$ cat src/rtl/dht_poll_sequencer.sv
// Round-robin DHT22 poller: shares one reader core across NUM_CH sensors and tracks per-channel health.
// Optional build macro DISP_AUTOROTATE_EN adds a 3000 ms display auto-advance.
module dht_poll_sequencer #(
    parameter int unsigned NUM_CH     = 4,
    parameter int unsigned PERIOD_MS  = 1000,
    parameter int unsigned GAP_MS     = 10,
    parameter int unsigned TIMEOUT_MS = 50,
    parameter int unsigned FAIL_LIMIT = 3,
    parameter int unsigned ERRW       = 4,
    localparam int unsigned CW = (NUM_CH > 1) ? $clog2(NUM_CH) : 1
) (
    input  logic                   clock,
    input  logic                   reset,
    input  logic                   tick_ms,
    output logic                   rd_start,
    output logic [CW-1:0]          rd_chan,
    input  logic                   rd_done,
    input  logic [39:0]            rd_data,
    input  logic                   disp_next,
    output logic [15:0]            disp_value,
    output logic [CW-1:0]          disp_chan,
    output logic                   disp_is_hum,
    input  logic [CW-1:0]          host_addr,
    output logic [31:0]            host_data,
    output logic [NUM_CH-1:0]      ch_valid,
    output logic [NUM_CH*ERRW-1:0] err_cnt,
    output logic                   busy
);

    localparam int unsigned PW   = (PERIOD_MS > 1) ? $clog2(PERIOD_MS) : 1;
    localparam int unsigned TW   = (TIMEOUT_MS > 1) ? $clog2(TIMEOUT_MS) : 1;
    localparam int unsigned GW   = (GAP_MS > 1) ? $clog2(GAP_MS) : 1;
    localparam int unsigned FW   = $clog2(FAIL_LIMIT + 1);
    localparam int unsigned NCAP = 1 << CW;
    localparam logic [NCAP-1:0] CH_MASK = NCAP'((1 << NUM_CH) - 1);

    typedef enum logic [2:0] {
        S_IDLE,
        S_START,
        S_WAIT,
        S_CHECK,
        S_FAIL,
        S_GAP
    } state_t;

    state_t            state;
    logic [PW-1:0]     period_cnt;
    logic              pending;
    logic [TW-1:0]     tmo_cnt;
    logic [GW-1:0]     gap_cnt;
    logic              chk_ok;
    logic [15:0]       hum_q   [NUM_CH];
    logic [15:0]       temp_q  [NUM_CH];
    logic [ERRW-1:0]   err_q   [NUM_CH];
    logic [FW-1:0]     fcnt_q  [NUM_CH];
    logic [NUM_CH-1:0] valid_q;

    logic period_hit_c;
    logic sum_ok_c;
    logic disp_adv_c;

    assign period_hit_c = tick_ms && (period_cnt == PW'(PERIOD_MS - 1));
    assign sum_ok_c     = (8'(rd_data[39:32] + rd_data[31:24] + rd_data[23:16] + rd_data[15:8])
                           == rd_data[7:0]);

    // Polling sequencer; rd_start is high exactly while in S_START.
    always_ff @(posedge clock) begin
        if (reset) begin
            state      <= S_IDLE;
            period_cnt <= '0;
            pending    <= 1'b0;
            tmo_cnt    <= '0;
            gap_cnt    <= '0;
            chk_ok     <= 1'b0;
            rd_start   <= 1'b0;
            rd_chan    <= '0;
            busy       <= 1'b0;
            valid_q    <= '0;
            for (int i = 0; i < NUM_CH; i++) begin
                hum_q[i]  <= '0;
                temp_q[i] <= '0;
                err_q[i]  <= '0;
                fcnt_q[i] <= '0;
            end
        end else begin
            rd_start <= 1'b0;
            if (tick_ms) begin
                period_cnt <= period_hit_c ? '0 : period_cnt + PW'(1);
            end
            // A period expiring mid-round is held and served on return to idle.
            if (period_hit_c && state != S_IDLE) begin
                pending <= 1'b1;
            end
            case (state)
                S_IDLE: begin
                    if (pending || period_hit_c) begin
                        pending  <= 1'b0;
                        rd_chan  <= '0;
                        busy     <= 1'b1;
                        rd_start <= 1'b1;
                        state    <= S_START;
                    end
                end
                S_START: begin
                    tmo_cnt <= '0;
                    state   <= S_WAIT;
                end
                S_WAIT: begin
                    // Good frames are latched on the rd_done edge so hosts see them a clock later.
                    if (rd_done) begin
                        chk_ok <= sum_ok_c;
                        if (sum_ok_c) begin
                            hum_q[rd_chan]   <= rd_data[39:24];
                            temp_q[rd_chan]  <= rd_data[23:8];
                            valid_q[rd_chan] <= 1'b1;
                            fcnt_q[rd_chan]  <= '0;
                        end
                        state <= S_CHECK;
                    end else if (tick_ms) begin
                        if (tmo_cnt == TW'(TIMEOUT_MS - 1)) begin
                            state <= S_FAIL;
                        end else begin
                            tmo_cnt <= tmo_cnt + TW'(1);
                        end
                    end
                end
                S_CHECK: begin
                    gap_cnt <= '0;
                    state   <= chk_ok ? S_GAP : S_FAIL;
                end
                S_FAIL: begin
                    if (err_q[rd_chan] != '1) begin
                        err_q[rd_chan] <= err_q[rd_chan] + ERRW'(1);
                    end
                    if (fcnt_q[rd_chan] != FW'(FAIL_LIMIT)) begin
                        fcnt_q[rd_chan] <= fcnt_q[rd_chan] + FW'(1);
                        if (fcnt_q[rd_chan] == FW'(FAIL_LIMIT - 1)) begin
                            valid_q[rd_chan] <= 1'b0;
                        end
                    end
                    gap_cnt <= '0;
                    state   <= S_GAP;
                end
                S_GAP: begin
                    if (tick_ms) begin
                        if (gap_cnt == GW'(GAP_MS - 1)) begin
                            gap_cnt <= '0;
                            if (rd_chan == CW'(NUM_CH - 1)) begin
                                busy  <= 1'b0;
                                state <= S_IDLE;
                            end else begin
                                rd_chan  <= rd_chan + CW'(1);
                                rd_start <= 1'b1;
                                state    <= S_START;
                            end
                        end else begin
                            gap_cnt <= gap_cnt + GW'(1);
                        end
                    end
                end
                default: state <= S_IDLE;
            endcase
        end
    end

`ifdef DISP_AUTOROTATE_EN
    logic [11:0] rot_cnt;
    logic        rot_hit_c;

    assign rot_hit_c  = tick_ms && (rot_cnt == 12'd2999);
    assign disp_adv_c = disp_next || rot_hit_c;

    // Auto-rotate timer; a manual press restarts the interval.
    always_ff @(posedge clock) begin
        if (reset) begin
            rot_cnt <= '0;
        end else if (disp_adv_c) begin
            rot_cnt <= '0;
        end else if (tick_ms) begin
            rot_cnt <= rot_cnt + 12'd1;
        end
    end
`else
    assign disp_adv_c = disp_next;
`endif

    // Show hum then temp of a channel before moving on to the next channel.
    always_ff @(posedge clock) begin
        if (reset) begin
            disp_chan   <= '0;
            disp_is_hum <= 1'b1;
        end else if (disp_adv_c) begin
            disp_is_hum <= ~disp_is_hum;
            if (!disp_is_hum) begin
                disp_chan <= (disp_chan == CW'(NUM_CH - 1)) ? '0 : disp_chan + CW'(1);
            end
        end
    end

    always_comb begin
        disp_value = 16'h0000;
        if (valid_q[disp_chan]) begin
            disp_value = disp_is_hum ? hum_q[disp_chan] : temp_q[disp_chan];
        end
    end

    always_comb begin
        host_data = 32'h0;
        if (CH_MASK[host_addr]) begin
            host_data = {hum_q[host_addr], temp_q[host_addr]};
        end
    end

    always_comb begin
        err_cnt = '0;
        for (int i = 0; i < NUM_CH; i++) begin
            err_cnt[i*ERRW +: ERRW] = err_q[i];
        end
    end

    assign ch_valid = valid_q;

endmodule

$ cat config.mk
export PLATFORM = asap7
export DESIGN_NAME = dht_poll_sequencer
export DESIGN_NICKNAME = d
export VERILOG_FILES = /design/src/rtl/dht_poll_sequencer.sv
export SDC_FILE = /design/constraint.sdc
export NUM_CORES = 1
export LEC_CHECK = 0
export BUFFER_PORTS_ARGS = -buffer_cell BUFx3_ASAP7_75t_R
export CORE_ASPECT_RATIO = 1.1
export CORE_UTILIZATION = 60
export CORNER = WC
export DETAILED_ROUTE_END_ITERATION = 10
export PLACE_DENSITY = 0.93
export SETUP_SLACK_MARGIN = 20.0
export SYNTH_ARGS = -nofsm -noshare
export SYNTH_HDL_FRONTEND = slang
export SYNTH_SLANG_ARGS = --single-unit
$ cat constraint.sdc
# times in ps, capacitances in fF
create_clock -name clock -period 910 [get_ports clock]
set_clock_uncertainty 5 [all_clocks]
set_input_delay 0 -clock clock [delete_from_list [all_inputs] [get_ports clock]]
set_output_delay 0 -clock clock [all_outputs]
set_load 2 [all_outputs]
$ cat asap7_excerpts/config.mk
# Excerpt of asap7/config.mk
# The design's config.mk overrides what is set with ?=.
export DONT_USE_CELLS          = *x1p*_ASAP7* *xp*_ASAP7*
export DONT_USE_CELLS          += SDF* ICG*
export PLACE_DENSITY ?= 0.60
export MIN_ROUTING_LAYER       ?= M2
export MIN_CLK_ROUTING_LAYER   ?= M4
export MAX_ROUTING_LAYER       ?= M7
$ cat asap7_excerpts/tech.lef
# Excerpt of asap7/lef/asap7_tech_1x_201209.lef
LAYER M2
  TYPE ROUTING ;
  DIRECTION HORIZONTAL ;
  WIDTH 0.018 ;
  PITCH 0.045 0.036 ;
END M2
LAYER M3
  TYPE ROUTING ;
  DIRECTION VERTICAL ;
  PITCH 0.036 ;
  WIDTH 0.018 ;
END M3
LAYER M4
  TYPE ROUTING ;
  DIRECTION HORIZONTAL ;
  PITCH 0.048 ;
  WIDTH 0.024 ;
END M4
LAYER M5
  TYPE ROUTING ;
  DIRECTION VERTICAL ;
  PITCH 0.048 ;
  WIDTH 0.024 ;
END M5
LAYER M6
  TYPE ROUTING ;
  DIRECTION HORIZONTAL ;
  PITCH 0.064 ;
  WIDTH 0.032 ;
END M6
LAYER M7
  TYPE ROUTING ;
  DIRECTION VERTICAL ;
  PITCH 0.064 ;
  WIDTH 0.032 ;
  TYPE ROUTING ;
  DIRECTION VERTICAL ;
END M7
# Excerpt of asap7/lef/asap7sc7p5t_28_R_1x_220121a.lef
SITE asap7sc7p5t
  CLASS CORE ;
  SIZE 0.054 BY 0.270 ;
END asap7sc7p5t
$ cat asap7_excerpts/setRC.tcl
# Excerpt of asap7/setRC.tcl
# kohm/um and fF/um, for estimates until the routed wires are extracted.
set_layer_rc -layer M2 -resistance 4.62311E-02 -capacitance 1.84542E-01
set_layer_rc -layer M3 -resistance 3.63251E-02 -capacitance 1.53955E-01
set_layer_rc -layer M4 -resistance 2.03083E-02 -capacitance 1.89434E-01
set_layer_rc -layer M5 -resistance 1.93005E-02 -capacitance 1.71593E-01
set_layer_rc -layer M6 -resistance 1.18619E-02 -capacitance 1.76146E-01
set_layer_rc -layer M7 -resistance 1.25311E-02 -capacitance 1.47030E-01
set_wire_rc -signal -resistance 3.23151E-02 -capacitance 1.73323E-01
set_wire_rc -clock -resistance 5.13971E-02 -capacitance 1.44549E-01
$ cat asap7_excerpts/cells.lib
/* Parts of the Liberty data used for synthesis and timing (excerpt, values as in the source).
   Cells: for some kinds of gate, the type with the most total area after synthesis (run 1). Some
   cells of the worst setup path after synthesis (run 1) are included. Delay tables are given for
   some arcs of that path. Where several tables fit an arc's edges, the slowest sets its delay;
   tables that set no delay on this path are left out. Further tables are examples, with their first
   few index points only. Units and nominal conditions, the same in each file, are given once.
   Everything else is left out. */
/* asap7/lib/NLDM/asap7sc7p5t_AO_RVT_SS_nldm_211120.lib.gz */
library (asap7sc7p5t_AO_RVT_SS_nldm_211120) {
  delay_model : table_lookup;
  capacitive_load_unit (1,ff);
  leakage_power_unit : "1pW";
  time_unit : "1ps";
  voltage_unit : "1V";
  input_threshold_pct_fall : 50;
  input_threshold_pct_rise : 50;
  nom_temperature : 100;
  nom_voltage : 0.63;
  output_threshold_pct_fall : 50;
  output_threshold_pct_rise : 50;
  slew_lower_threshold_pct_fall : 10;
  slew_lower_threshold_pct_rise : 10;
  slew_upper_threshold_pct_fall : 90;
  slew_upper_threshold_pct_rise : 90;
  operating_conditions (PVT_0P63V_100C) {
    process : 1;
    temperature : 100;
    voltage : 0.63;
  }
  cell (AO21x1_ASAP7_75t_R) {
    area : 0.08748;
    leakage_power () {
      value : 1595.57;
    }
    pin (Y) {
      direction : output;
      function : "(A1 * A2) + (B)";
    }
    pin (A1) {
      direction : input;
      capacitance : 0.514506;
    }
    pin (A2) {
      direction : input;
      capacitance : 0.528252;
    }
    pin (B) {
      direction : input;
      capacitance : 0.529141;
    }
  }
}
/* asap7/lib/NLDM/asap7sc7p5t_OA_RVT_SS_nldm_211120.lib.gz */
library (asap7sc7p5t_OA_RVT_SS_nldm_211120) {
  cell (OA211x2_ASAP7_75t_R) {
    area : 0.11664;
    leakage_power () {
      value : 2244.72;
    }
    pin (Y) {
      direction : output;
      function : "(A1 * B * C) + (A2 * B * C)";
    }
    pin (A1) {
      direction : input;
      capacitance : 0.452518;
    }
    pin (A2) {
      direction : input;
      capacitance : 0.481403;
    }
    pin (B) {
      direction : input;
      capacitance : 0.364942;
    }
    pin (C) {
      direction : input;
      capacitance : 0.375156;
    }
  }
}
/* asap7/lib/NLDM/asap7sc7p5t_SEQ_RVT_SS_nldm_220123.lib */
library (asap7sc7p5t_SEQ_RVT_SS_nldm_220123) {
  power_lut_template (passive_power_template_7x1) {
    variable_1 : input_transition_time;
  }
  cell (DFFHQNx1_ASAP7_75t_R) {
    area : 0.2916;
    leakage_power () {
      value : 3148.24;
    }
    pin (QN) {
      direction : output;
      function : "IQN";
    }
    pin (CLK) {
      direction : input;
      capacitance : 0.446638;
      internal_power () {
        when : "(!D * !QN)";
        fall_power (passive_power_template_7x1) {
          index_1 ("5, 10, 20");
          values ( \
            "0.451302, 0.449199, 0.445102" \
          );
        }
      }
    }
    pin (D) {
      direction : input;
      capacitance : 0.524726;
    }
    ff (IQN,IQNN) {
      clocked_on : "CLK";
      next_state : "!D";
    }
  }
}
/* asap7/lib/NLDM/asap7sc7p5t_SIMPLE_RVT_SS_nldm_211120.lib.gz */
library (asap7sc7p5t_SIMPLE_RVT_SS_nldm_211120) {
  lu_table_template (delay_template_7x7_x1) {
    variable_1 : input_net_transition;
    variable_2 : total_output_net_capacitance;
  }
  cell (FAx1_ASAP7_75t_R) {
    area : 0.20412;
    pin (CON) {
      direction : output;
      function : "(!A * !B) + (!A * !CI) + (!B * !CI)";
      timing () {
        related_pin : "A";
        timing_sense : negative_unate;
        timing_type : combinational;
        when : "(B * !CI)";
        cell_rise (delay_template_7x7_x1) {
          index_1 ("5, 10, 20, 40, 80, 160, 320");
          index_2 ("0.72, 1.44, 2.88, 5.76, 11.52, 23.04, 46.08");
          values ( \
            "29.0241, 38.3092, 56.7234, 93.4725, 166.818, 313.562, 606.807", \
            "30.7195, 40.033, 58.4913, 95.2504, 168.645, 315.306, 608.614", \
            "33.7142, 43.0608, 61.5018, 98.3087, 171.677, 318.458, 611.709", \
            "39.079, 48.4331, 66.912, 103.844, 177.12, 324.025, 617.156", \
            "47.6236, 58.2134, 76.9803, 113.927, 187.63, 334.404, 627.569", \
            "59.114, 72.0903, 94.8729, 134.314, 207.526, 354.485, 648.11", \
            "73.7275, 90.3847, 118.965, 167.089, 247.892, 393.568, 686.78" \
          );
        }
      }
    }
    pin (SN) {
      direction : output;
      function : "(A * B * !CI) + (A * !B * CI) + (!A * B * CI) + (!A * !B * !CI)";
    }
    pin (A) {
      direction : input;
      capacitance : 1.68142;
    }
    pin (B) {
      direction : input;
      capacitance : 1.83977;
    }
    pin (CI) {
      direction : input;
      capacitance : 1.3961;
    }
  }
  cell (NAND2x1_ASAP7_75t_R) {
    area : 0.08748;
    leakage_power () {
      value : 1019.9;
    }
    pin (Y) {
      direction : output;
      function : "(!A) + (!B)";
    }
    pin (A) {
      direction : input;
      capacitance : 0.924899;
    }
    pin (B) {
      direction : input;
      capacitance : 0.924444;
    }
  }
  cell (NOR3x1_ASAP7_75t_R) {
    area : 0.16038;
    leakage_power () {
      value : 1710.42;
    }
    pin (Y) {
      direction : output;
      function : "(!A * !B * !C)";
    }
    pin (A) {
      direction : input;
      capacitance : 1.23665;
    }
    pin (B) {
      direction : input;
      capacitance : 1.19875;
    }
    pin (C) {
      direction : input;
      capacitance : 1.15363;
    }
  }
  cell (OR2x2_ASAP7_75t_R) {
    area : 0.08748;
    pin (Y) {
      direction : output;
      function : "(A) + (B)";
      timing () {
        related_pin : "A";
        timing_sense : positive_unate;
        timing_type : combinational;
        cell_rise (delay_template_7x7_x1) {
          index_1 ("5, 10, 20, 40, 80, 160, 320");
          index_2 ("1.44, 2.88, 5.76, 11.52, 23.04, 46.08, 92.16");
          values ( \
            "26.5047, 31.896, 41.6538, 60.4167, 97.4652, 171.341, 318.912", \
            "28.418, 33.8042, 43.5927, 62.2997, 99.3526, 173.225, 320.796", \
            "32.0433, 37.4156, 47.1806, 66.0498, 103.057, 176.985, 324.576", \
            "39.2447, 44.5833, 54.3322, 73.097, 110.187, 184.125, 331.714", \
            "50.5285, 55.9877, 65.806, 84.5862, 121.662, 195.559, 343.154", \
            "66.483, 72.3108, 82.182, 100.862, 137.936, 211.844, 359.441", \
            "88.6842, 95.2342, 105.67, 124.515, 161.561, 235.458, 383.061" \
          );
        }
      }
    }
    pin (A) {
      direction : input;
      capacitance : 0.473034;
    }
    pin (B) {
      direction : input;
      capacitance : 0.486821;
    }
  }
}
After elaboration in Yosys (flattened, before gate mapping)
Memory sizes are Yosys's and may differ from the RTL's. A register that Yosys moved wholly into a read port is not among the register bits.
Cells that the tools add are included.
{ "totals": {"register_bits": 36, "ram_bits": 152, "out_inout_bits": 75, "wordCells": 172, "memories": 4} }
{ "op_classes": {"addsub": 10, "magnitude_cmp": 4, "eq_ne": 28, "n_mux": 86, "bitwise_logic": 5, "n_reduce_logical": 23} }
{ "mem_list": {"columns": ["memory", "words", "word_bits", "rd", "rd_ports_with_merged_regs", "write_ports", "line", "rtl"], "rows": [
  ["hum_q", 4, 16, 2, 1, 4, "52", "logic [15:0] hum_q [NUM_CH];"],
  ["temp_q", 4, 16, 2, 1, 4, "53", "logic [15:0] temp_q [NUM_CH];"],
  ["err_q", 4, 4, 5, 1, 4, "54", "logic [ERRW-1:0] err_q [NUM_CH];"],
  ["fcnt_q", 4, 2, 1, 1, 4, "55", "logic [FW-1:0] fcnt_q [NUM_CH];"]
]} }
{ "op_table": {"columns": ["op", "n"], "rows": [
  ["$mux W16", 4],
  ["$mux W2", 19],
  ["$mux W1", 35],
  ["$mux W32", 1],
  ["$reduce_or A16 Y1", 2],
  ["$mux W4", 7],
  ["$ne A2 B2 Y1 const B", 13],
  ["$add A8 B8 Y8", 3],
  ["$reduce_and A5 Y1", 4],
  ["$mux W3", 6],
  ["$mux W6", 3],
  ["$pmux W3 S6", 1],
  ["$pmux W4 S2", 2],
  ["$pmux W6 S2", 1],
  ["$add A10 B1 Y10 const B", 1],
  ["$eq A10 B10 Y1 const B", 1],
  ["$mux W10", 1],
  ["$lt A2 B3 Y1 const B", 3],
  ["$add A4 B1 Y4 const B", 2],
  ["$eq A8 B8 Y1", 1],
  ["$reduce_bool A2 Y1", 4],
  ["$add A2 B1 Y2 const B", 3],
  ["$add A6 B1 Y6 const B", 1],
  ["$eq A2 B2 Y1 const B", 3],
  ["other kinds (25)", 35]
]} }

Depth between registers and ports, before layout
Gate-level depths: netlist (run 1).
{ "logic_depth": {"word_depth": 12, "depth_mapped": 15, "depth_no_buf": 13} }

Worst setup path after synthesis (run 1)
Ideal clock, no wire load.
{ "synth_path": {"kind": "input port to flip-flop", "start": "in rd_data[17]", "end": "mem hum_q[3][10]", "arrival_ps": 702.6, "required_time_ps": 877.7, "slack_ps": 175.1, "stages": 15, "path_buffers": 2, "path_cell_list": "FAx1 -> INVx1 -> FAx1 -> OR2x2 -> NOR2x1 -> FAx1 -> XNOR2x2 -> XNOR2x2 -> AND2x2 -> AND5x2 -> AND4x2 -> AND3x4 -> BUFx6f -> AO32x1 -> BUFx3"} }
{ "synth_rtl": {"columns": ["element", "line", "rtl"], "rows": [
  ["start, declared", "18", "input logic [39:0] rd_data,"],
  ["end, declared", "52", null]
]} }

Use of the excerpt's cells after synthesis (run 1)
{ "synth_cells_by_type": {"columns": ["cell", "n", "total_area_um2"], "rows": [
  ["DFFHQNx1", 192, 55.987],
  ["AO21x1", 196, 17.146],
  ["NOR3x1", 99, 15.878],
  ["OA211x2", 118, 13.764],
  ["NAND2x1", 115, 10.060],
  ["FAx1", 14, 2.858],
  ["OR2x2", 16, 1.400],
  ["other types (38)", 628, 56.410],
  ["all cells", 1378, 173.502]
]} }

Slew, load and delay along the worst setup path after synthesis (run 1)
Ideal clock, no wire load.
{ "synth_path_start": {"kind": "input port to flip-flop", "port_arrival_ps": 0.0} }
{ "synth_path_arcs": {"columns": ["cell", "pins", "edge_in_out", "input_transition_ps", "fanout", "load_fF", "cell_delay_ps"], "rows": [
  ["FAx1", "B to CON", "fall to rise", 0.0, 1, 0.58, 28.5],
  ["FAx1", "CON to SN", "rise to fall", 51.0, 1, 0.58, 24.9],
  ["INVx1", "A to Y", "fall to rise", 34.0, 1, 1.84, 27.5],
  ["FAx1", "B to SN", "rise to rise", 34.8, 2, 1.88, 91.4],
  ["OR2x2", "A to Y", "rise to rise", 105.1, 2, 1.50, 55.8],
  ["NOR2x1", "B to Y", "rise to fall", 22.1, 1, 1.68, 21.1],
  ["FAx1", "A to CON", "fall to rise", 32.4, 2, 1.41, 46.1],
  ["XNOR2x2", "B to Y", "rise to fall", 74.1, 1, 0.77, 65.4],
  ["XNOR2x2", "B to Y", "fall to rise", 15.7, 1, 0.45, 41.9],
  ["AND2x2", "A to Y", "rise to rise", 13.4, 2, 1.39, 30.5],
  ["AND5x2", "D to Y", "rise to rise", 18.2, 4, 1.82, 62.5],
  ["AND4x2", "D to Y", "rise to rise", 28.3, 3, 3.19, 65.4],
  ["AND3x4", "B to Y", "rise to rise", 38.9, 5, 4.19, 51.1],
  ["BUFx6f", "A to Y", "rise to rise", 28.1, 10, 4.15, 30.4],
  ["AO32x1", "B1 to Y", "rise to rise", 16.6, 1, 0.59, 35.5],
  ["BUFx3", "A to Y", "rise to rise", 19.7, 1, 0.52, 24.7]
]} }
{ "synth_capture": {"arrival_ps": 702.6, "required_time_ps": 877.7, "slack_ps": 175.1} }

==> results of run 1 <==
==> state kept, by name, summed over array words and instances (netlist names), 2 cells and up, named ones only <==
register    flops
ch_valid        4
disp_chan       2
err_q          16
fcnt_q          8
gap_cnt         4
hum_q          64
period_cnt     10
rd_chan         2
state           3
temp_q         64
tmo_cnt         6
==> cell type report <==
cell class | instances | share of cell area
clock inverters | 12 | 0.01352
clock buffers | 20 | 0.02171
repair buffers | 312 | 0.1282
flip-flops and latches | 192 | 0.2888
multi-input cells | 887 | 0.4965
well taps | 130 | 0.01954
inverters | 140 | 0.03178
==> cell usage in the layout (no fill, tap or decap), types with 16 or more instances in the layout <==
master,instances
AND2x2_ASAP7_75t_R,19
AND3x1_ASAP7_75t_R,28
AO21x1_ASAP7_75t_R,196
AO21x2_ASAP7_75t_R,23
AO32x1_ASAP7_75t_R,44
BUFx10_ASAP7_75t_R,18
BUFx2_ASAP7_75t_R,184
BUFx3_ASAP7_75t_R,122
DFFHQNx1_ASAP7_75t_R,190
INVx1_ASAP7_75t_R,138
NAND2x1_ASAP7_75t_R,115
NOR2x1_ASAP7_75t_R,70
NOR3x1_ASAP7_75t_R,99
OA211x2_ASAP7_75t_R,118
OR2x2_ASAP7_75t_R,16
OR3x1_ASAP7_75t_R,43
XNOR2x2_ASAP7_75t_R,16
==> per-stage QoR <==
step | setup slack (ps) | hold slack (ps)
3_5_place_dp | 60.11 | 38.01
3_3_place_gp | 74.38 | 37.61
6_report | 70.43 | 5.301
5_1_grt | 44.13 | 1.560
4_1_cts | 89.68 | 0.4400
2_1_floorplan | 175.1 | 7.729
==> worst max-delay path: stages <==
cell and delay (ps):
BUFx2_ASAP7_75t_R 25, BUFx2_ASAP7_75t_R 28, BUFx2_ASAP7_75t_R 28, BUFx3_ASAP7_75t_R 32, FAx1_ASAP7_75t_R 62, INVx1_ASAP7_75t_R 32, FAx1_ASAP7_75t_R 100, OR2x2_ASAP7_75t_R 58
NOR2x1_ASAP7_75t_R 22, FAx1_ASAP7_75t_R 51, XNOR2x2_ASAP7_75t_R 67, XNOR2x2_ASAP7_75t_R 43, AND2x2_ASAP7_75t_R 33, AND5x2_ASAP7_75t_R 64, AND5x1_ASAP7_75t_R 67, BUFx2_ASAP7_75t_R 96
NOR3x1_ASAP7_75t_R 58, AO21x1_ASAP7_75t_R 42, BUFx2_ASAP7_75t_R 30
==> final timing paths <==
| kind | start | end | cells after the start |
|---|---|---|---|
| setup / recovery | rd_data[25] | hum_q[2][4] | 19 |
| hold / removal | tick_ms | period_cnt[0] | 6 |
| setup reg to reg | state[1] | hum_q[2][4] | 8 |
| hold reg to reg | fcnt_q[3][0] | fcnt_q[3][0] | 1 |
==> where the power goes <==
group / internal, mW / switching (mW) / total [mW]
logic: 0.0618 / 0.0669 / 0.131
clock network: 0.0855 / 0.0849 / 0.170
registers: 0.207 / 0.00654 / 0.214
total: 0.354 / 0.158 / 0.515
==> logic make-up (layout without fill, tap and decap cells) <==
| group | after synthesis | count (layout) | synth area share |
|---|---|---|---|
| buf+inv | 299 | 484 | 0.1220 |
| flops | 192 | 192 | 0.3227 |
| simple gates | 417 | 417 | 0.2569 |
| fa+ha+maj | 19 | 19 | 0.02025 |
| compound gates | 421 | 421 | 0.2499 |
| xor+xnor | 30 | 30 | 0.02824 |
==> cells in the mapped netlist, drive strengths merged <==
cell type | count | area share
AO21 | 219 | 0.11
AOI22 | 1 | 0.00084
OA222 | 1 | 0.0010
OA21 | 13 | 0.0076
OA22 | 2 | 0.0017
AND5 | 5 | 0.0044
AND2 | 19 | 0.0096
NAND2 | 116 | 0.059
OA211 | 118 | 0.079
INV | 140 | 0.035
NOR3 | 99 | 0.092
NAND3 | 1 | 0.00092
DFFHQN | 192 | 0.32
AND3 | 29 | 0.015
XOR2 | 11 | 0.010
AO22 | 3 | 0.0023
AOI21 | 7 | 0.0047
OAI21 | 7 | 0.0047
OR4 | 13 | 0.0076
AO32 | 44 | 0.030
OR2 | 16 | 0.0081
OA31 | 1 | 0.0013
BUF | 159 | 0.087
NOR2 | 70 | 0.035
AND4 | 5 | 0.0030
OR3 | 43 | 0.022
FA | 14 | 0.016
OR5 | 1 | 0.00067
AO221 | 3 | 0.0025
MAJ | 5 | 0.0038
AOI211 | 2 | 0.0020
XNOR2 | 19 | 0.018
==> per-layer routing <==
layer	track usage	share of wire	up-vias
M1	-	-	5030
M2	0.2837	0.29	7106
M3	0.2969	0.52	1252
M4	0.04098	0.16	136
M5	0.03316	0.034	2
M6	0.0001784	0	2
M7	0.001570	0.0012	-
==> what timing repair did <==
action | in CTS | in global routing
endpoints found under the hold margin | 160 | 0
setup buffers | 0 | 0
hold buffers | 175 | 0
==> flow_results.org, run 1 <==
** Run status
- Outcome :: finished, final reports clean

** Finish
- In the final layout, the share of cells above drive strength 1 is 0.3672.
- The sequential cells in the finished layout cover a total of 56.03 um^2.
- The multi-input combinational cells in the finished layout cover a total of 96.34 um^2.
- Once layout is complete, the utilization of the core stands at 0.6848.
- Diodes inserted :: 0
- After the flow finishes, the layout carries non-filler instances totaling 1693.
- Finished layout cell area :: 194.0 um^2
- Layout net count :: 1611
- Fillcell total :: 1196
- Relative to the synthesized area, the layout overhead comes to 11.84%.

** Critical path
- Reg-to-reg slack, setup :: 305 ps
- Category of the worst setup path capture point :: flop
- The worst setup path is launched from an input port.
- The worst setup path is of the input port to flop kind.
- Of all nets on the critical path, the largest fanout is 22.
- Data arrival time of the critical path :: 950 ps
- Required time at the endpoint of the critical path :: 1020 ps

** Power and ir drop
- Overall power consumption after layout is estimated at 0.5149 mW.
- The analysis attributes to cell leakage a power of 2677 nW.
- Total power density per cell area :: 2653 mW/mm^2
- IR analysis of the VDD net gives a maximum drop of 1.394 mV.

** Clocking
- After clock tree synthesis, the clock-pin slew on the worst setup and hold paths is 27 ps.
- The later pin in the worst-skew pair is clocked with a latency of 131 ps.
- Number of clock sinks :: 192
- The number of clock buffers added by TritonCTS is 17.
- PostCTS Resize Cnt :: 0
- The cell sitting at the root of the clock tree is a BUFx4_ASAP7_75t_R.
- # H-tree levels :: 4
- TritonCTS built the clock tree.
- Buffer depth of the longest clock path :: 2

** Synthesis
- Syn Std Cell Area :: 173.5 um^2
- When the netlist entered floorplanning its net count stood at 1439.
- Post-synthesis instance total :: 1378
- Sequential share of the synthesized area :: 0.3227
- For this run, the number of Yosys warnings is 1.
- The synthesized netlist contains 45 unique library cells.
- Register bit total from synthesis :: 192
- In this run the mean area of a mapped cell was 0.1259 um^2.

** Placed design
- Total placed instance area :: 174.5 um^2
- Weighted congestion at the end of routability-driven global placement :: 0.5814
- After detailed placement, the design holds a cell count of 1486.
- Detailed placement ended at an HPWL of 2626 um.
- Input and output buffers added on the ports amount to 121.

** Route
- After detailed routing, the wire length on M2 is 1171 um.
- In this run, the number of DRC markers left after iteration 0 of detailed routing was 389.
- Routed wire length :: 4094 um
- Initial DRT Pass Iterations :: 4
- M3 WL post-DR :: 2122 um
- The routed layout has 13.53k vias.
- Final antenna-violating net count :: 0
- Summed over all nets, wire length on M4 after detailed routing comes to 654 um.
- After detailed routing, the number of remaining DRC violations is 0.
- Wire per inst :: 2.418 um
- Using the TritonRoute via totals, the vias-per-cell ratio works out to 7.991.

** Timing
- Setup-violating endpoint count in the final report :: 0
- Fin crit period :: 839.6 ps
- Number of hold violations in the final report :: 0
- Setup total negative slack :: 0 ps
- Measured against its own limit, the worst slew margin works out to 0.1939.
- Setup repair after global routing missed its margin :: no
- Transition time at the pin with the least slew margin :: 258.0 ps
- In the finished design, the share of the clock period the worst path needs comes to 0.9226.
- Highest attainable clock frequency :: 1191 MHz
- The number of slew-limit violations in the final report came to 0.

** Min path
- Worst hold-check path type :: input port to flop

** Global routing
- The via count of the first global-routing pass is 12.37k.
- Wire length of the first global-routing pass :: 6266 um
- Overall track demand over capacity in global routing :: 0.1357
- Entering global routing, the biggest net connects 82 pins.
- Summed over all layers, the global routing overflow is 0.

** Floorplanning
- Die Area :: 361.2 um^2
- Die width :: 18.21 um
- Area inside the core boundary :: 283.4 um^2
- Die Height :: 19.83 um
- The floorplan has 65 rows.
- Effective utilization at floorplan :: 0.6123
- During I/O placement, the number of pins put on the boundary was 122.

** Run
- The tool flagged a number of max-cap violations equal to 0.
Power figures use the tool's default switching activity.
==> inputs of run 2 (changes only) <==
- PLACE_DENSITY: 0.93 -> 0.87
==> flow_results.org, run 2 (synthesis results as in run 1) <==
** Clocking
- The number of levels in the clock H-tree was 4 (unchanged).
- The number of clock sinks is 192 (unchanged).
- The clock slew at the register clock pins of the worst setup and hold paths is 28 ps (about the same).
- TritonCTS built the clock tree.
- Buffer depth of the longest clock path :: 2 (unchanged)
- Cts bufs inserted :: 17 (unchanged)
- In this run the clock root is driven by a BUFx4_ASAP7_75t_R.
- Worst-skew pair later-pin latency :: 130 ps (about the same)
- PostCTS Resize Cnt :: 0 (unchanged)

** Floorplanning
- Area inside the core boundary :: 283.4 um^2 (unchanged)
- Die Height :: 19.83 um (unchanged)
- The starting density of the core came to 0.6123 (unchanged).
- Count of standard-cell rows :: 65 (unchanged)
- The area enclosed by the die boundary was 361.2 um^2 (unchanged).
- The die outline width is 18.21 um (unchanged).
- The total I/O pin count was 122 (unchanged).

** Timing
- The relative slew slack was 0.1159 (-0.07796).
- The transition time at the pin with the least slew margin came to 282.9 ps (+24.95 ps).
- Max-slew violation count :: 0 (unchanged)
- The final critical-path share of the clock period was 0.9335 (+0.01085).
- Setup-violating endpoint count in the final report :: 0 (unchanged)
- The final number of hold-violating endpoints is 0 (unchanged).
- Setup repair after global routing left no endpoint under its margin.
- The upper clock frequency limit is 1177 MHz (-1.2%).
- Setup total negative slack :: 0 ps (unchanged)
- The final critical-path required period was 849.4 ps (+9.874 ps).

** Finish
- The largest registers in the layout are hum_q (64), temp_q (64), err_q (16).
- The share of cells above drive strength 1 was 0.3676 (+0.0004046).
- Leaving out fill and tap cells, the most frequent cell in the layout is AO21x1_ASAP7_75t_R.
- Layout Area Growth over Synthesis :: 11.66%
- Diodes inserted :: 0 (unchanged)
- Layout net count :: 1612 (+0.062%)
- Leaving out fill and tap cells, the most frequent cells in the layout are AO21x1_ASAP7_75t_R, DFFHQNx1_ASAP7_75t_R, BUFx2_ASAP7_75t_R.

** Global routing
- The global-route wire length before repair is 6063 um (-3.2%).
- Number of global-route vias before repair :: 12.25k (-0.96%)
- The total global-route track usage was 0.1312 (-0.004566).
- Grt total ovfl :: 0 (unchanged)
- Pin count of the biggest net entering global routing :: 82 (unchanged)

** Critical path
- Crit-path slowest cell :: FAx1_ASAP7_75t_R
- Type of the setup path with the least slack :: input port to flop
- CP bufs+invs :: 7 (unchanged)
- STA classifies the critical path startpoint as an input port.
- Required time at the endpoint of the critical path :: 1018 ps (-3 ps)
- Category of the worst setup path capture point :: flop
- In this design, the largest share of critical-path delay is due to simple AND/OR/NAND/NOR gates.
- Delay of the slowest critical-path stage :: 104 ps (+4 ps)
- Most frequent cell on the critical path :: BUFx2_ASAP7_75t_R
- The largest fanout of any net on the critical path was 34 (+55%).
- Crit path cell chain :: BUFx2 > BUFx2 > BUFx2 > BUFx3 > FAx1 > INVx1 > FAx1 > OR2x2 > NOR2x1 > FAx1 > XNOR2x2 > XNOR2x2 > AND2x2 > AND5x2 > AND5x1 > BUFx3 > NOR3x1 > AO21x1 > BUFx2
- Data arrival time of the critical path :: 957 ps (+7 ps)

** Route
- The average via count per standard cell was 7.882 (-1.4%).
- Wire per inst :: 2.334 um (-3.5%)
- Drt first-iter violations :: 402 (+3.3%)
- The final routed DRC violation total was 0 (unchanged).
- The total vias in the final route is 13.35k (-1.3%).
- Initial DRT Pass Iterations :: 4 (unchanged)
- Routed wire length :: 3953 um (-3.4%)
- Final antenna-violating net count :: 0 (unchanged)

** Power and ir drop
- Total design power :: 0.5110 mW (-0.75%)
- The areal power density over the cells was 2638 mW/mm^2 (-0.59%).
- The static leakage came to 2680 nW (about the same).
- The maximum vdd drop came to 1.427 mV (+2.4%).

** Placed design
- Detailed Place HPWL :: 2586 um (-1.5%)
- The count of port buffers added during placement was 121 (unchanged).
- Weighted congestion at the end of routability-driven global placement :: 0.5769 (-0.77%)

** Run status
- The flow ran to the end, and the final reports show no timing, DRC or antenna violations.

** Min path
- In this run the worst hold path is classified as input port to flop.

** Run
- The total of max-cap violations came to 0 (unchanged).
-- run 2: final cells by class --
cell class	instances	area, um^2
fill	1299	89.62
tap	130	3.791
clock inverter	12	2.070
clock buffer	20	4.359
multi-input combinational	887	96.34
sequential	192	56.03
timing repair buffer	313	24.98
inverter	140	6.167
-- run 2: per-stage QoR --
stage | worst slack [ps] | util | area [um^2] | hold slack, ps | std cells
final | 60.56 | 0.6837 | 193.7 | 5.085 | 1694
after global placement | 67.65 | 0.6157 | 174.5 | 37.71 | 1486
after floorplan | 175.1 | - | 173.5 | 7.729 | 1378
after CTS | 76.78 | 0.6837 | 193.7 | 0.1124 | 1694
after detailed placement | 48.25 | 0.6157 | 174.5 | 39.26 | 1486
after global routing | 34.94 | 0.6837 | 193.7 | 4.292 | 1694
-- run 2: timing repair --
action	4_1_cts	5_1_grt
endpoints found under the hold margin	163	0
hold buffers	176	0
setup buffers	0	0
-- run 2: final timing paths --
path	startpoint	end	slack, ps	depth (start not counted)
worst max register to register	state[1]	hum_q[2][6]	290	8
worst min-delay path	tick_ms	period_cnt[0]	5	6
worst min register to register	fcnt_q[3][0]	fcnt_q[3][0]	74	1
worst max-delay path	rd_data[17]	hum_q[2][6]	61	19
-- run 2: power by group --
part	switching (mW)	total, mW	internal (mW)
logic	0.0662	0.130	0.0618
registers	0.00623	0.213	0.207
clock network	0.0807	0.168	0.0869
total	0.153	0.511	0.355
-- run 2: per-layer routing --
metal  wire, um  global-route usage  vias to the layer above
M1            -                   -                     5031
M2         1197              0.2793                     7128
M3         2020              0.2797                     1083
M4          591             0.04022                      110
M5          143             0.03698                        0
M6            0                   0                        0
M7            0                   0                        -
-- run 2: tightest hold or removal path, delay by kind of cell --
| kind | cells | cell delay, ps |
|---|---|---|
| AND/OR/NAND/NOR | 2 | 66 |
| buffers and inverters | 4 | 94 |
==> inputs of run 3 (changes only) <==
==> constraint.sdc (replaced) <==
# times in ps, capacitances in fF
create_clock -name clock -period 910 [get_ports clock]
set_clock_uncertainty 5 [all_clocks]
set_input_delay 91 -clock clock [delete_from_list [all_inputs] [get_ports clock]]
set_output_delay 91 -clock clock [all_outputs]
set_load 2 [all_outputs]
==> flow_results.org, run 3 (synthesis results as in run 1) <==
** Timing
- The count of endpoints failing setup in the final report was 0 (unchanged).
- The number of slew-limit violations in the final report was 0 (unchanged).
- Transition time at the pin with the least slew margin :: 263.5 ps (-19.42 ps)
- The upper clock frequency limit is 1212 MHz (+2.9%).
- Setup total negative slack :: 0 ps (unchanged)
- The relative slew slack was 0.1766 (+0.06068).
- The final critical-path required period came to 825.4 ps (-24.03 ps).
- Number of hold violations in the final report :: 0 (unchanged)
- The final critical-path share of the clock period is 0.9070 (-0.02641).
- Setup repair after global routing missed its margin :: no

** Global routing
- The total global-route track usage was 0.1226 (-0.008556).
- Wire length of the first global-routing pass :: 5672 um (-6.4%)
- Grt total ovfl :: 0 (unchanged)
- Pin count of the biggest net entering global routing :: 77 (-6.1%)
- Number of global-route vias before repair :: 11.44k (-6.6%)

** Critical path
- Element type at the critical path start :: input port
- In this run the worst setup path begins at rd_data[10].
- Most frequent cell on the critical path :: FAx1_ASAP7_75t_R
- Depth of the critical timing path with buffers and inverters included :: 15 (-4)
- Crit-path slowest cell :: FAx1_ASAP7_75t_R
- The arrival time at the worst endpoint is 933 ps (-24 ps).
- Worst R2R Path Depth :: 8 (unchanged)
- The count of buffering cells on the critical path with inverters included came to 5 (-2).
- The critical path is of the input port to flop type.
- The signal on the critical path passes through BUFx2 > BUFx3 > FAx1 > INVx1 > FAx1 > INVx1 > FAx1 > MAJx2 > MAJx2 > XNOR2x1 > AND5x2 > AND5x1 > BUFx2 > NOR3x1 > AO21x1.
- The largest stage delay on the critical path was 144 ps (+41 ps).
- Highest fanout seen on the critical path :: 16 (-53%)
- Category of the worst setup path capture point :: flop
- Required time at the endpoint of the critical path :: 1017 ps (about the same)
- CP delay by family, top :: adder cells

** Min path
- Worst hold-check path type :: input port to flop
- The worst hold path begins at reset.
- The hold path depth came to 2 (-4).

** Finish
- In the final layout, the registers with the most flip-flops are hum_q (64), temp_q (64), err_q (16).
- Number of standard cells in the layout, taps in and fillers out :: 1556 (-8.1%)
- Diodes inserted :: 0 (unchanged)
- Leaving out fill and tap cells, the most frequent cell in the layout is AO21x1_ASAP7_75t_R.
- The final layout net count is 1474 (-8.6%).
- The finished layout cell area was 184.4 um^2 (-4.8%).
- Compared with the post-synthesis result, the final layout area differs by 6.277%.
- The share of cells above drive strength 1 was 0.3065 (-0.06120).
- In the layout the commonest cells are AO21x1_ASAP7_75t_R, DFFHQNx1_ASAP7_75t_R, INVx1_ASAP7_75t_R.

** Clocking
- The post-cts gate resize count came to 0 (unchanged).
- The clock slew at the register clock pins of the worst setup and hold paths is 30 ps (+2 ps).
- TritonCTS built the clock tree.
- Worst-skew pair later-pin latency :: 130 ps (about the same)
- Cts bufs inserted :: 17 (unchanged)
- Number of clock sinks :: 192 (unchanged)
- # H-tree levels :: 4 (unchanged)
- Buffer depth of the longest clock path :: 2 (unchanged)
- Clock tree synthesis selected as its root buffer the cell BUFx4_ASAP7_75t_R.

** Power and ir drop
- The total chip power was 0.5053 mW (-1.1%).
- Net switching power of the design :: 0.1510 mW (-1.4%)
- Comb pwr share :: 0.246 (-0.008)
- Static leakage :: 2521 nW (-5.9%)
- The maximum vdd drop came to 1.224 mV (-14%).
- Portion of total power attributed to sequential cells :: 0.422 (+0.005)
- Internal portion of total power :: 0.3518 mW (-0.97%)
- Total power density per cell area :: 2740 mW/mm^2 (+3.9%)
- Clock group share of total power :: 0.332 (+0.004)
- Proportion of total power due to net switching :: 0.2988 (-0.0007600)

** Run status
- The flow ran to the end, and the final reports show no timing, DRC or antenna violations.

** Route
- The post-detailed-routing wire length was 3699 um (-6.4%).
- Drt first-iter violations :: 414 (+3.0%)
- The iteration count of the initial detailed-routing pass came to 4 (unchanged).
- Detailed-route via count :: 12.71k (-4.8%)
- The per-cell routed wire length is 2.377 um (+1.9%).
- DRC violation count after routing :: 0 (unchanged)
- Final antenna-violating net count :: 0 (unchanged)
- The average via count per standard cell came to 8.171 (+3.7%).

** Placed design
- Number of buffers added on ports :: 121 (unchanged)
- Total placed instance area :: 175.1 um^2 (+0.37%)
- The number of instances in the placed design is 1491 (+0.34%).
- Detailed Place HPWL :: 2606 um (+0.79%)
- Weighted congestion at the end of routability-driven global placement :: 0.5792 (+0.40%)

** Run
- The total of max-cap violations is 0 (unchanged).

** Floorplanning
- The die outline width was 18.21 um (unchanged).
- Count of standard-cell rows :: 65 (unchanged)
- The starting density of the core is 0.6123 (unchanged).
- The area enclosed by the die boundary came to 361.2 um^2 (unchanged).
- The height of the die was 19.83 um (unchanged).
- The placeable core area came to 283.4 um^2 (unchanged).
- The total I/O pin count came to 122 (unchanged).
==> run 3: cell count changes in the layout (fill, tap and decap cells not counted), sizes merged <==
cell and delta:
INV -3, BUF -137, CKINVDC +2
==> run 3: power by group through the flow <==
stage               logic (mW)  registers, mW  clock network [mW]
finish                   0.124          0.213               0.168
global route             0.129          0.213               0.175
CTS                      0.123          0.213               0.169
detailed placement       0.121          0.220                   0
global placement         0.119          0.220                   0
floorplan                0.100          0.218                   0
==> run 3: what timing repair did <==
item | CTS | global route
setup buffers | 0 | 0
hold buffers | 32 | 1
endpoints found under the hold margin | 110 | 1
==> run 3: final timing paths <==
check	end	slack [ps]
max	temp_q[1][14]	85
min	flop	18
max reg2reg	err_q[3][3]	304
min reg2reg	fcnt_q[3][0]	71
==> run 3: final cells by class <==
type	count	area, um^2
fillers	1374	98.97
multi-input cells	887	96.34
flip-flops and latches	192	56.03
repair buffers	175	15.19
inverters	140	6.167
clock buffers	21	4.432
well taps	130	3.791
clock inverters	11	2.435
==> run 3: stage by stage <==
step                  util  hold slack, ps  setup WS [ps]
finish              0.6507           17.65          84.59
CTS                 0.6505           2.362          96.32
floorplan                -           69.05          84.08
global placement    0.6180           70.94          10.09
global route        0.6507           11.08          68.73
detailed placement  0.6180           71.38         0.6197
==> run 3: metal layers <==
| layer | global-route usage | wire length, um |
|---|---|---|
| M2 | 0.2685 | 1152 |
| M7 | 0 | 0 |
| M3 | 0.2641 | 1911 |
| M5 | 0.02799 | 104 |
| M4 | 0.03252 | 531 |
| M6 | 0 | 0 |
